**config.mk**
```make
export PLATFORM = ihp-sg13g2
export DESIGN_NAME = counter_scan_ctrl
export DESIGN_NICKNAME = d
export VERILOG_FILES = /design/src/rtl/scan_pkg.sv /design/src/rtl/counter_scan_ctrl.sv
export SDC_FILE = /design/constraint.sdc
export NUM_CORES = 1
export LEC_CHECK = 0
export BUFFER_PORTS_ARGS = -buffer_cell sg13g2_buf_2
export CAP_MARGIN = 20
export CORE_ASPECT_RATIO = 1.4
export CORE_MARGIN = 25
export CORE_UTILIZATION = 30
export DETAILED_ROUTE_END_ITERATION = 7
export PLACE_DENSITY = 0.53
export SLEW_MARGIN = 20
export SYNTH_ARGS = -nofsm -noshare
export SYNTH_HDL_FRONTEND = slang
export SYNTH_SLANG_ARGS = --single-unit
```
**constraint.sdc**
```tcl
create_clock -name clk -period 2.6 [get_ports clk]
set_input_delay 0.26 -clock clk [delete_from_list [all_inputs] [get_ports clk]]
set_output_delay 0.26 -clock clk [all_outputs]
set_load 0.05 [all_outputs]
```
**src/rtl/scan_pkg.sv**
```systemverilog
// ---------------------------------------------------------------------------
// scan_pkg
// Shared definitions for the pulse-counter host sequencer: counter register
// map, the reset command byte, the sequencer state type and a helper that
// maps a result byte index (0..7) onto its counter register address.
// ---------------------------------------------------------------------------
package scan_pkg;

  localparam logic [7:0] CTR_ADDR_CMD   = 8'h26;
  localparam logic [7:0] CTR_ADDR_GATE  = 8'h27;
  localparam logic [7:0] CTR_CMD_RESET  = 8'h01;
  localparam logic [7:0] CTR_ADDR_NONE  = 8'h00;

  // Count and time registers are not contiguous: 8'h2A-8'h2F are unmapped.
  localparam logic [7:0] CTR_ADDR_DATA [4] = '{8'h28, 8'h29, 8'h30, 8'h31};
  localparam logic [7:0] CTR_ADDR_TIME [4] = '{8'h32, 8'h33, 8'h34, 8'h35};

  typedef enum logic [3:0] {
    ST_IDLE,
    ST_RST_WR,
    ST_GAP,
    ST_CFG_WR,
    ST_GAP2,
    ST_START,
    ST_WAIT_LO,
    ST_WAIT_HI,
    ST_SNAP,
    ST_READ,
    ST_DONE,
    ST_ABORT_WR
  } ctrl_state_t;

  // Byte 0..3 -> count LSB..MSB, byte 4..7 -> time LSB..MSB.
  function automatic logic [7:0] ctr_read_addr(input logic [2:0] idx);
    if (idx[2]) return CTR_ADDR_TIME[idx[1:0]];
    else        return CTR_ADDR_DATA[idx[1:0]];
  endfunction

endpackage

```
**src/rtl/counter_scan_ctrl.sv**
```systemverilog
// ---------------------------------------------------------------------------
// counter_scan_ctrl
// Host-side sequencer for one pulse counter. Accepts a gate command, resets
// and programs the counter, pulses start, waits for the stop flag to fall and
// rise again, requests a snapshot, reads the 8 result bytes and hands
// {count,time} to the packet builder. Stuck runs time out; cmd_abort cancels.
//
// Ports
//   clk, rst_n                    clock, asynchronous active-low reset
//   cmd_valid/cmd_ready/cmd_gate  gate command handshake (gate in seconds)
//   cmd_abort                     level abort of the current run
//   bus_addr/bus_wdata/bus_we     counter register bus (all registered)
//   bus_rdata                     counter read data, 2-cycle latency
//   ctr_start/ctr_stop            start pulse / counter stop flag
//   ctr_read_open                 snapshot request, high through SNAP+READ
//   res_valid/res_ready           result handshake
//   res_count/res_time/res_timeout  result payload
//   busy                          sequencer not idle
// ---------------------------------------------------------------------------
module counter_scan_ctrl
  import scan_pkg::*;
#(
  parameter int          DATA_WIDTH  = 8,
  parameter logic [31:0] WAIT_LIMIT  = 32'd200_000_000,
  parameter int          SNAP_CYCLES = 4
) (
  input  logic                    clk,
  input  logic                    rst_n,
  input  logic                    cmd_valid,
  output logic                    cmd_ready,
  input  logic [DATA_WIDTH-1:0]   cmd_gate,
  input  logic                    cmd_abort,
  output logic [DATA_WIDTH-1:0]   bus_addr,
  output logic [DATA_WIDTH-1:0]   bus_wdata,
  output logic                    bus_we,
  input  logic [DATA_WIDTH-1:0]   bus_rdata,
  output logic                    ctr_start,
  input  logic                    ctr_stop,
  output logic                    ctr_read_open,
  output logic                    res_valid,
  input  logic                    res_ready,
  output logic [4*DATA_WIDTH-1:0] res_count,
  output logic [4*DATA_WIDTH-1:0] res_time,
  output logic                    res_timeout,
  output logic                    busy
);

  localparam int RW = 4 * DATA_WIDTH;

  ctrl_state_t           state_q, state_d;
  logic [2:0]            byte_q, byte_d;
  logic [1:0]            lat_q, lat_d;
  logic [7:0]            phase_q, phase_d;
  logic [31:0]           tmo_q, tmo_d;
  logic [DATA_WIDTH-1:0] gate_q, gate_d;
  logic [RW-1:0]         count_q, count_d;
  logic [RW-1:0]         time_q, time_d;
  logic                  timeout_q, timeout_d;

  logic [DATA_WIDTH-1:0] bus_addr_q, bus_addr_d;
  logic [DATA_WIDTH-1:0] bus_wdata_q, bus_wdata_d;
  logic                  bus_we_q, bus_we_d;
  logic                  ctr_start_q, ctr_start_d;
  logic                  read_open_q, read_open_d;
  logic                  res_valid_q, res_valid_d;
  logic                  cmd_ready_q, cmd_ready_d;
  logic                  busy_q, busy_d;

  // Next-state and datapath
  always_comb begin
    state_d   = state_q;
    byte_d    = byte_q;
    lat_d     = lat_q;
    phase_d   = phase_q;
    tmo_d     = tmo_q;
    gate_d    = gate_q;
    count_d   = count_q;
    time_d    = time_q;
    timeout_d = timeout_q;

    case (state_q)
      ST_IDLE: begin
        if (cmd_valid && cmd_ready_q) begin
          gate_d    = cmd_gate;
          timeout_d = 1'b0;
          state_d   = ST_RST_WR;
        end
      end
      ST_RST_WR: begin
        phase_d = 8'd0;
        state_d = ST_GAP;
      end
      // Two idle cycles so the counter can self-clear its reset command.
      ST_GAP: begin
        if (phase_q == 8'd1) state_d = ST_CFG_WR;
        else                 phase_d = phase_q + 8'd1;
      end
      ST_CFG_WR: state_d = ST_GAP2;
      ST_GAP2:   state_d = ST_START;
      ST_START: begin
        tmo_d   = 32'd0;
        state_d = ST_WAIT_LO;
      end
      ST_WAIT_LO, ST_WAIT_HI: begin
        if (state_q == ST_WAIT_LO) begin
          // A zero-length gate drops stop for a single cycle only, which is
          // exactly the first WAIT_LO cycle.
          if (!ctr_stop) state_d = ST_WAIT_HI;
        end else if (ctr_stop) begin
          phase_d = 8'd0;
          state_d = ST_SNAP;
        end
        // tmo_q stays below WAIT_LIMIT here, so the increment cannot wrap.
        if (tmo_q >= WAIT_LIMIT) begin
          timeout_d = 1'b1;
          count_d   = '0;
          time_d    = '0;
          state_d   = ST_ABORT_WR;
        end else begin
          tmo_d = tmo_q + 32'd1;
        end
      end
      ST_SNAP: begin
        if (phase_q == 8'(SNAP_CYCLES - 1)) begin
          byte_d  = 3'd0;
          lat_d   = 2'd0;
          state_d = ST_READ;
        end else begin
          phase_d = phase_q + 8'd1;
        end
      end
      // Address goes out on the edge that enters lat 0; the counter
      // registers it one edge later; the byte is captured the edge after.
      ST_READ: begin
        if (lat_q == 2'd0) begin
          lat_d = 2'd1;
        end else begin
          lat_d = 2'd0;
          if (byte_q[2]) time_d[DATA_WIDTH*byte_q[1:0] +: DATA_WIDTH]  = bus_rdata;
          else           count_d[DATA_WIDTH*byte_q[1:0] +: DATA_WIDTH] = bus_rdata;
          if (byte_q == 3'd7) state_d = ST_DONE;
          else                byte_d  = byte_q + 3'd1;
        end
      end
      ST_DONE: begin
        if (res_valid_q && res_ready) state_d = ST_IDLE;
      end
      // Shared by timeout (which then reports) and abort (which does not).
      ST_ABORT_WR: begin
        if (timeout_q && !cmd_abort) state_d = ST_DONE;
        else begin
          timeout_d = 1'b0;
          state_d   = ST_IDLE;
        end
      end
      default: state_d = ST_IDLE;
    endcase

    // Abort overrides any same-cycle transition, including a timeout.
    if (cmd_abort && !(state_q inside {ST_IDLE, ST_DONE, ST_ABORT_WR})) begin
      timeout_d = 1'b0;
      state_d   = ST_ABORT_WR;
    end
  end

  // Registered outputs are decoded from the state being entered.
  always_comb begin
    bus_addr_d  = CTR_ADDR_NONE;
    bus_wdata_d = '0;
    bus_we_d    = 1'b0;
    case (state_d)
      ST_RST_WR, ST_ABORT_WR: begin
        bus_addr_d  = CTR_ADDR_CMD;
        bus_wdata_d = CTR_CMD_RESET;
        bus_we_d    = 1'b1;
      end
      ST_CFG_WR: begin
        bus_addr_d  = CTR_ADDR_GATE;
        bus_wdata_d = gate_d;
        bus_we_d    = 1'b1;
      end
      ST_READ: bus_addr_d = ctr_read_addr(byte_d);
      default: ;
    endcase
    ctr_start_d = (state_d == ST_START);
    read_open_d = (state_d == ST_SNAP) || (state_d == ST_READ);
    res_valid_d = (state_d == ST_DONE);
    cmd_ready_d = (state_d == ST_IDLE);
    busy_d      = (state_d != ST_IDLE);
  end

  always_ff @(posedge clk or negedge rst_n) begin
    if (!rst_n) begin
      state_q     <= ST_IDLE;
      byte_q      <= '0;
      lat_q       <= '0;
      phase_q     <= '0;
      tmo_q       <= '0;
      gate_q      <= '0;
      count_q     <= '0;
      time_q      <= '0;
      timeout_q   <= 1'b0;
      bus_addr_q  <= CTR_ADDR_NONE;
      bus_wdata_q <= '0;
      bus_we_q    <= 1'b0;
      ctr_start_q <= 1'b0;
      read_open_q <= 1'b0;
      res_valid_q <= 1'b0;
      cmd_ready_q <= 1'b1;
      busy_q      <= 1'b0;
    end else begin
      state_q     <= state_d;
      byte_q      <= byte_d;
      lat_q       <= lat_d;
      phase_q     <= phase_d;
      tmo_q       <= tmo_d;
      gate_q      <= gate_d;
      count_q     <= count_d;
      time_q      <= time_d;
      timeout_q   <= timeout_d;
      bus_addr_q  <= bus_addr_d;
      bus_wdata_q <= bus_wdata_d;
      bus_we_q    <= bus_we_d;
      ctr_start_q <= ctr_start_d;
      read_open_q <= read_open_d;
      res_valid_q <= res_valid_d;
      cmd_ready_q <= cmd_ready_d;
      busy_q      <= busy_d;
    end
  end

  assign bus_addr      = bus_addr_q;
  assign bus_wdata     = bus_wdata_q;
  assign bus_we        = bus_we_q;
  assign ctr_start     = ctr_start_q;
  assign ctr_read_open = read_open_q;
  assign res_valid     = res_valid_q;
  assign cmd_ready     = cmd_ready_q;
  assign busy          = busy_q;
  assign res_count     = count_q;
  assign res_time      = time_q;
  assign res_timeout   = timeout_q;

endmodule
```
# After elaboration in Yosys (flattened, before gate mapping)
# Cells that the tools add are included.
[word_totals]
rom_bits = 0
latch_bits = 0
ff_bits = 144
memories = 0
ramBits = 0
word_cells = 139
[classes]
shift = 2
n_addsub = 4
div_mod_pow = 0
n_bitwise = 1
mul = 0
magnitude_cmp = 2
reduce_logical = 26
eq_ne = 34
n_mux = 53
[ops]
columns = ["operator", "n"]
rows = [
  ["2-to-1 mux 32 bit", 6],
  ["one-hot mux 32 bit (2 select lines)", 3],
  ["2-to-1 mux 8 bit", 11],
  ["bitwise mux 32 bit", 2],
  ["2-to-1 mux 4 bit", 12],
  ["one-hot mux 4 bit (11 select lines)", 1],
  ["negator 5 -> 34 bit", 1],
  ["variable shift 8 x 34 -> 32 bit, first input constant", 1],
  ["variable part select 8 x 34 -> 32 bit", 1],
  ["adder 32 x 1 -> 32 bit, second input constant", 1],
  ["binary-select mux 8 bit (select 2 bit)", 2],
  ["equality test 4 bit, second input constant", 8],
  ["greater-or-equal comparator 32 x 28 -> 1 bit, second input constant", 1],
  ["one-hot mux 8 bit (4 select lines)", 1],
  ["one-hot mux 8 bit (3 select lines)", 1],
  ["equality test 4 x 3 -> 1 bit, second input constant", 5],
  ["!= test 2 bit, second input constant", 10],
  ["one-hot mux 8 bit (2 select lines)", 1],
  ["equality test 4 x 2 -> 1 bit, second input constant", 3],
  ["AND reduction 4 bit", 3],
  ["nonzero test 4 bit", 3],
  ["2-to-1 mux 3 bit", 3],
  ["adder 8 x 1 -> 8 bit, second input constant", 1],
  ["equality test 4 x 1 -> 1 bit, second input constant", 2],
  ["other kinds (24)", 39],
]

# Logic depth before layout (Yosys ltp)
# Gate-level depths: netlist of the first run.
[logic_depth]
ltp_word = 10
depth_mapped = 10

# Worst setup path after synthesis of the first run
# No wires, ideal clock.
[synth_path]
path_kind = "reg2reg"
startpoint = "reg tmo_q[31]"
endpoint = "reg tmo_q[21]"
path_stages_with_launch = 7
setup_slack_ns = 1.231
required_ns = 2.478
arrival_time_ns = 1.247
setup_time_ns = 0.122
path_cell_list = "dfrbpq_1 -> nor4_1 -> nand4_1 -> nor4_2 -> o21ai_1 -> nor3_1 -> mux2_1"
[synth_via]
elab_chain_cells = 3
[synth_lines]
columns = ["item", "line", "text"]
rows = [
  ["start, declared", "counter_scan_ctrl.sv:54", "logic [31:0] tmo_q, tmo_d;"],
  ["start signal, assigned", "counter_scan_ctrl.sv:216", "tmo_q <= tmo_d;"],
  ["greater-or-equal comparator 32 x 28 -> 1 bit", "counter_scan_ctrl.sv:114", "if (tmo_q >= WAIT_LIMIT) begin"],
  ["!= test 2 bit (no source line)", "--", ""],
  ["AND reduction 2 bit (no source line)", "--", ""],
]
# No other way between the ends.
# A chain may end at the register's enable or synchronous reset.

# Worst setup path after layout of the first run
[layout_path]
startpoint = "reg tmo_q[9]"
endpoint = "reg count_q[17] (netlist: res_count[17])"
[layout_via]
elab_chain_cells = 3
[layout_lines]
columns = ["item", "line", "text"]
rows = [
  ["greater-or-equal comparator 32 x 28 -> 1 bit", "counter_scan_ctrl.sv:114", ""],
  ["!= test 2 bit (no source line)", "--", ""],
  ["AND reduction 4 bit (no source line)", "--", ""],
  ["end signal, assigned", "counter_scan_ctrl.sv:218", "count_q <= count_d;"],
  ["end, declared", "counter_scan_ctrl.sv:56", "logic [RW-1:0] count_q, count_d;"],
]
# No other way between the ends.

==> flow_summary.yaml, run 1 <==
sta:
  slew_viol_final: 0
  drv_fanout: 1
  rsz0062_at_grt: "no"
  slew-limit-headroom: 0.831
  min_period_ns: 1.93
  fin_tns_setup_ns: 0
  period_share: 0.743
  setup_viol: 0
  skew_ns: 0.0261
  worstMarginPinSlew_ns: 0.425
  fmax_mhz: 518
  final-hold-violation-count: 0
setup_path:
  crit_slowest_cell: "nor3_1"
  max_stage_delay_ns: 0.31
  critPathMaxFanout: 8
  cp-start-kind: "flop"
  rr_worst_depth: 9
  cp_cell_sequence: "nor3_1 > a221oi_1 > and3_1 > nor3_1 > buf_1 > buf_1 > buf_1 > nor3_1 > a21o_1"
  r2r_end: "res_count[17]"
  critPathRequiredTime_ns: 2.85
  reg2reg_from: "tmo_q[9]"
  worstSetupPathType: "reg -> reg"
  cp.arrival_ns: 2.18
  ff2ff_setup_slack_ns: 0.67
  critPathCaptureType: "flop"
synthesis:
  avgSynthCellArea_um2: 18.2
  syn_inst: 663
  synthDistinctLibCells: 34
  synth.area.top_cells: "dfrbpq_1 57%, a21o_1 8.1%, nor3_1 5.7%"
  synth.most_common_cell: "dfrbpq_1"
  ys_ff_latch: 141
  ys.flop_type: "dfrbpq_1"
  yosysWarnings: 1
  ys_seq_area_frac: 0.572
  synth_top_area_share: 0.572
  synth_top_cell_by_area: "dfrbpq_1"
  ys_top_cells_by_count: "141 x dfrbpq_1, 77 x a21o_1, 76 x nor3_1, 41 x nor2_1, 36 x o21ai_1"
  syn-cell-area_um2: 12100
route:
  viasPerCell: 6.47
  vias: 5450
  wl_per_cell_um: 31.0
  drt_iter0_drc: 291
  wirelength_um: 26100
  drt_first_pass_iters: 4
  remaining_drc_errors: 0
  antenna_left: 0
clocking:
  clk_path_buf_depth: 3
  clockRootBuffer: "buf_8"
  numCtsBuffers: 49
  path_clk_slew_ns: 0.03
  clock_latency_ns: 0.38
  cts_hold_buf: 0
  cts_tree: "built"
  clock_sinks: 141
  htree_levels: 5
  cts_setup_buffers: 0
  post_cts_resized: 0
final_layout:
  fin_cells: 842
  drive_gt1_frac: 0.191
  n_antenna_cell: 0
  final_nets: 853
  stdcell_area_um2: 14600
  fill_cells: 2520
  area_growth_pct: 21.3
place:
  gp_congestion: 0.555
  dp_cells: 780
  placed_cell_area_um2: 13100
  hpwl_um: 19900
  io_buffers: 106
run_status:
  violations: "max-fanout violations"
  outcome: "finished with violations"
worst_hold_path:
  min_path_cells: 2
  min_from: "cmd_gate[6]"
  hold_path_end: "gate_q[6]"
  worstHoldPathType: "in -> reg"
floorplanning:
  die-height_um: 287
  start_util: 0.305
  coreArea_um2: 39600
  die_w_um: 219
  ioPinCount: 109
  rows: 62
  die-area_um2: 63100
  taps: 0
flow_run:
  max_cap_viol_count: 0
power_and_ir_drop:
  power.density_nw_per_um2: 518
  vdd_drop_max_mv: 4.44
  power.leakage_uw: 1.64
global_route:
  antenna_found_initial: 0
  track_usage: 0.0555
  grt_pass1_vias: 5617
  grt-ovfl-total: 0
  grt_pass1_wl_um: 39500
  grt_max_degree: 17
[through the flow]
stage	hold slack (ns)	total power [uW]	util	setup slack, ns
after floorplan	0.256	4540	-	1.23
after global placement	0.267	4980	0.330	0.689
after detailed placement	0.268	4970	0.330	0.657
after CTS	0.0548	7620	0.370	0.655
after global routing	0.0165	7900	0.370	0.476
final	0.0793	7580	0.370	0.668
[state kept, by name (all words and copies together), names as in the netlist, 3 cells and up]
| register | count |
|---|---|
| res_count | 32 |
| gate_q | 8 |
| phase_q | 8 |
| tmo_q | 32 |
| state_q | 4 |
| byte_q | 3 |
| bus_addr | 6 |
| bus_wdata | 8 |
| res_time | 32 |
[worst max-delay path: cells and delay by family, from the launching register on]
family,cells,cell delay [ns]
buffers and inverters,3,0.58
and+or+nand+nor,4,0.69
AOI/OAI and AO/OA,2,0.34
DFF,1,0.21
[where the power goes]
group	internal (uW)	switching [uW]
clock	1840	800
sequential	3400	129
combinational	452	962
[how the worst max path moves through the flow]
| stage | startpoint | endpoint | cells after the start |
|---|---|---|---|
| after floorplan | tmo_q[31] | tmo_q[21] | 6 |
| after global placement | tmo_q[16] | res_count[9] | 9 |
| after detailed placement | tmo_q[16] | res_count[10] | 9 |
| after CTS | tmo_q[9] | res_count[17] | 9 |
| after global routing | tmo_q[9] | res_count[17] | 9 |
| final | tmo_q[9] | res_count[17] | 9 |
[cell usage in the layout (no fill, tap or decap), drive strengths merged, types with 9 or more instances in the layout]
cell,Yosys,layout
and2,10,10
nor4,9,9
a21oi,25,25
nand2b,14,14
a21o,77,77
mux2,15,15
nor2,42,42
buf,50,215
nand4,13,13
nor3,76,76
nand2,29,29
nand3,19,19
o21ai,36,36
dfrbpq,141,141
nor2b,21,21
inv,28,41
or3,17,17
[area by class of cell]
type                       instances  area [um2]  share of cell area
multi-input combinational        443        4590               0.313
tie                                2        14.5            0.000992
clock inverter                    13        70.8             0.00484
clock buffer                      49        1500               0.103
inverter                          28         152              0.0104
sequential                       141        6910               0.472
timing repair buffer             166        1400              0.0956
[metal layers]
metal,global-route usage,vias to the layer above,routed length [um]
Metal1,-,2779,-
Metal2,0.130,2584,12900
Metal3,0.0942,87,12600
Metal4,0.000984,0,548
Metal5,0,-,0
[cells by family (layout without fill, tap and decap cells)]
logic type	after synthesis	count (layout)	share of synthesized area
buf+inv	78	256	0.0468
simple gates	270	270	0.208
mux	15	15	0.0226
flops	141	141	0.572
xor+xnor	11	11	0.0132
other cells	1	2	0.000602
compound gates	147	147	0.137
Power figures use the tool's default switching activity.
==> run 2, diff against run 1 <==
Clock period 2.6 ns to 1.88 ns, I/O delays scaled along.
==> run 2 against run 1 <==
The run still ends with max-fanout violations unresolved; first-iteration DRC count grew 3.1%; count of clock-buffer cells in the layout stayed put; flip-flop and latch count is the same; combinational power grew 41%; global-route usage barely moved; via count down 0.72%; register-to-register slack got worse by 0.49 ns; wire length grew 0.34%; sequential share of layout area decreased by 1.1 points; largest cell class unchanged.
==> flow_summary.yaml, run 2 (synthesis results as in run 1) <==
run_status:
  outcome: "finished with violations"
  violations: "max-fanout violations"
flow_run:
  max_cap_viol_count: 0
global_route:
  track_usage: 0.0557
  antenna_found_initial: 0
  grt-ovfl-total: 0
  grt_pass1_vias: 5697
  grt_pass1_wl_um: 40000
  grt_max_degree: 17
route:
  remaining_drc_errors: 0
  wl_per_cell_um: 29.9
  vias: 5411
  drt_first_pass_iters: 4
  wirelength_um: 26200
  drt_iter0_drc: 300
  antenna_left: 0
  viasPerCell: 6.18
sta:
  drv_fanout: 1
  final-hold-violation-count: 0
  setup_viol: 0
  setup_ws_ns: 0.183
  slew-limit-headroom: 0.822
  min_period_ns: 1.70
  slew_viol_final: 0
  period_share: 0.903
  worstMarginPinSlew_ns: 0.447
  rsz0062_at_grt: "no"
  skew_ns: 0.0198
  fin_tns_setup_ns: 0
  fmax_mhz: 589
clocking:
  htree_levels: 5
  cts_tree: "built"
  clock_sinks: 141
  cts_setup_buffers: 0
  path_clk_slew_ns: 0.02
  clockRootBuffer: "buf_8"
  cts_hold_buf: 2
  clk_path_buf_depth: 3
  post_cts_resized: 0
  numCtsBuffers: 49
  clock_latency_ns: 0.38
place:
  io_buffers: 106
  gp_congestion: 0.550
  hpwl_um: 20100
  pre_cts_ws_ns: 0.143
final_layout:
  drive_gt1_frac: 0.197
  multi_input_area_um2: 4590
  final_common_cell: "dfrbpq_1"
  fill_cells: 2520
  final-seq-area_um2: 6910
  layout_common_cells: "141 x dfrbpq_1, 116 x buf_2, 77 x a21o_1"
  final_nets: 886
  area_growth_pct: 24.3
  n_antenna_cell: 0
power_and_ir_drop:
  power.share.switching: 0.248
  pwr-share-comb: 0.189
  p_int_uw: 7910
  power.share.clock: 0.346
  seqPwrFrac: 0.465
  power.density_nw_per_um2: 701
  switching_power_uw: 2600
  power.leakage_uw: 1.62
  vdd_drop_max_mv: 10.3
floorplanning:
  taps: 0
  die-height_um: 287
  start_util: 0.305
  coreArea_um2: 39600
  ioPinCount: 109
  rows: 62
  die_w_um: 219
  die-area_um2: 63100
setup_path:
  cp-start-kind: "flop"
  cp.arrival_ns: 1.94
  critPathCaptureType: "flop"
  critPathRequiredTime_ns: 2.13
  ff2ff_setup_slack_ns: 0.18
  critPathMaxFanout: 8
  worstSetupPathType: "reg -> reg"
worst_hold_path:
  worstHoldPathType: "in -> async"
[run 2: worst paths after layout]
check	end	startpoint	depth (start not counted)
max in group asynchronous	res_time[28]	rst_n	4
worst max-delay path	bus_wdata[2]	tmo_q[16]	7
worst min register to register	tmo_q[30]	tmo_q[30]	1
worst max register to register	bus_wdata[2]	tmo_q[16]	7
min in group clk	state_q[3]	ctr_stop	4
worst min-delay path	tmo_q[30]	rst_n	1
[run 2: cell type report]
class	count	area share
clock buffers	49	0.100
clock inverters	13	0.00472
inverters	28	0.0102
multi-input cells	443	0.306
flip-flops and latches	141	0.461
tie cells	2	0.000968
repair buffers	199	0.117
[run 2: stage by stage]
stage	utilization	instance area [um2]	std cells	hold slack [ns]	total power [uW]
after floorplan	-	12100	664	0.256	6270
after global placement	0.335	13300	804	0.266	6920
after detailed placement	0.335	13300	804	0.272	6910
after CTS	0.376	14900	868	0.000246	10600
after global routing	0.379	15000	875	0.0551	11000
final	0.379	15000	875	0.0743	10500
[run 2: worst max-delay path: stages, from the launching register on]
cell	delay (ns)
dfrbpq_1	0.22
nand4_1	0.21
a221oi_1	0.22
buf_1	0.15
a221oi_1	0.14
a221oi_1	0.32
nand2_2	0.24
nor2b_1	0.09
[run 2: metal layers]
layer	vias to the layer above	global-route usage	wire (um)
Metal1	2837	-	-
Metal2	2508	0.134	13600
Metal3	60	0.0928	12400
Metal4	6	0.000281	228
Metal5	-	0	20
[run 2: power by group through the flow]
stage	sequential, uW	combinational [uW]	clock, uW
2_1_floorplan	5180	1100	0
3_3_place_gp	4930	1980	0
3_5_place_dp	4930	1990	0
4_1_cts	4900	2000	3670
5_1_grt	4930	2190	3840
6_report	4890	1990	3630
==> run 3, diff against run 2 <==
==> constraint.sdc (replaced) <==
create_clock -name clk -period 1.88 [get_ports clk]
set_input_delay 0.282 -clock clk [delete_from_list [all_inputs] [get_ports clk]]
set_output_delay 0.282 -clock clk [all_outputs]
set_load 0.05 [all_outputs]
==> run 3 against run 2 <==
The run still ends with max-fanout violations unresolved; first-iteration DRC count rose by 5.3%; final cell count is 0.57% lower; wire length up 0.47%; via count rose by 0.22%; critical path type unchanged; critical endpoint is now res_time[28]; largest cell class unchanged.
==> flow_summary.yaml, run 3 (synthesis results as in run 1) <==
global_route:
  antenna_found_initial: 0
  track_usage: 0.0560
  grt_pass1_wl_um: 40000
  grt-ovfl-total: 0
  grt_max_degree: 17
  grt_pass1_vias: 5663
setup_path:
  critPathCaptureType: "flop"
  critPathRequiredTime_ns: 2.13
  cp-start-kind: "flop"
  timing.critical_path.to: "res_time[28]"
  critPathMaxFanout: 8
  worstSetupPathType: "reg -> reg"
  rr_worst_depth: 8
  r2r_end: "res_time[28]"
  reg2reg_from: "tmo_q[22]"
  startpoint: "tmo_q[22]"
  cp.arrival_ns: 1.94
  ff2ff_setup_slack_ns: 0.19
clocking:
  path_clk_slew_ns: 0.02
  post_cts_resized: 0
  numCtsBuffers: 49
  clock_latency_ns: 0.37
  htree_levels: 5
  clockRootBuffer: "buf_8"
  cts_tree: "built"
  clock_sinks: 141
  cts_hold_buf: 0
  cts_setup_buffers: 0
  clk_path_buf_depth: 3
place:
  io_buffers: 106
  gp_congestion: 0.553
  hpwl_um: 20400
route:
  wl_metal4_um: 593
  drt_first_pass_iters: 4
  drt-metal2-wl_um: 13300
  wirelength_um: 26300
  viasPerCell: 6.23
  remaining_drc_errors: 0
  drt_iter0_drc: 316
  antenna_left: 0
  wl_per_cell_um: 30.2
  vias: 5423
  dr_wl_metal3_um: 12400
floorplanning:
  coreArea_um2: 39600
  die-height_um: 287
  die_w_um: 219
  die-area_um2: 63100
  start_util: 0.305
  rows: 62
  taps: 0
  ioPinCount: 109
sta:
  skew_ns: 0.00567
  fin_tns_setup_ns: 0
  rsz0062_at_grt: "no"
  setup_viol: 0
  min_period_ns: 1.69
  slew-limit-headroom: 0.832
  fmax_mhz: 591
  slew_viol_final: 0
  worstMarginPinSlew_ns: 0.421
  drv_fanout: 1
  final-hold-violation-count: 0
  period_share: 0.900
final_layout:
  final_nets: 881
  fill_cells: 2483
  final_common_cell: "dfrbpq_1"
  area_growth_pct: 23.3
  n_antenna_cell: 0
  drive_gt1_frac: 0.195
  fin_util: 0.376
  layout_common_cells: "141 x dfrbpq_1, 113 x buf_2, 78 x buf_1"
power_and_ir_drop:
  power.leakage_uw: 1.64
  power.density_nw_per_um2: 706
  vdd_drop_max_mv: 10.0
flow_run:
  max_cap_viol_count: 0
worst_hold_path:
  worstHoldPathType: "in -> reg"
run_status:
  outcome: "finished with violations"
  violations: "max-fanout violations"
[run 3: cell types whose count changed in the layout (fill, tap and decap cells not counted)]
cell           previous run  this run
buf_1                    72        78
buf_2                   116       113
buf_4                     1         2
dlygate4sd3_1             9         0
[run 3: final cells by class]
| class | count | area [um2] | share of cell area |
|---|---|---|---|
| clock buffer | 49 | 1500 | 0.101 |
| timing repair buffer | 194 | 1640 | 0.110 |
| clock inverter | 13 | 70.8 | 0.00476 |
| sequential | 141 | 6910 | 0.464 |
| inverter | 28 | 152 | 0.0102 |
| tie | 2 | 14.5 | 0.000975 |
| multi-input combinational | 443 | 4590 | 0.308 |
[run 3: critical path, stage by stage, from the launching register on]
cell	delay, ns
dfrbpq_1	0.22
nand4_1	0.07
buf_1	0.14
or3_1	0.13
a21oi_1	0.08
nor3_1	0.34
buf_1	0.23
a21o_1	0.21
a21o_1	0.15
[run 3: power breakdown]
group	switching (uW)	internal, uW
sequential	173	4700
combinational	1340	674
clock	1070	2540
total	2590	7920
[run 3: layer usage]
metal,share of wire,track usage,up-vias
Metal1,-,-,2832
Metal2,0.51,0.136,2531
Metal3,0.47,0.0928,60
Metal4,0.023,0,0
Metal5,0,0,-
[run 3: how the worst min path moves through the flow]
stage / to / start / slack [ns] / cells after the start
floorplan: tmo_q[29] / tmo_q[29] / 0.26 / 1
global placement: tmo_q[31] / tmo_q[31] / 0.27 / 1
detailed placement: tmo_q[28] / tmo_q[28] / 0.27 / 1
CTS: res_timeout / cmd_abort / 0.07 / 2
global route: gate_q[0] / cmd_gate[0] / 0.07 / 2
finish: res_timeout / cmd_abort / 0.1 / 2
[run 3: through the flow]
stage	hold WS, ns	power (uW)	cells	setup WS, ns	cell area, um2
3_3_place_gp	0.266	6950	808	0.214	13300
3_5_place_dp	0.268	6940	808	0.202	13300
5_1_grt	0.0740	11000	870	0.0184	14900
2_1_floorplan	0.256	6270	664	0.511	12100
6_report	0.0992	10500	870	0.189	14900
4_1_cts	0.0728	10600	870	0.177	14900
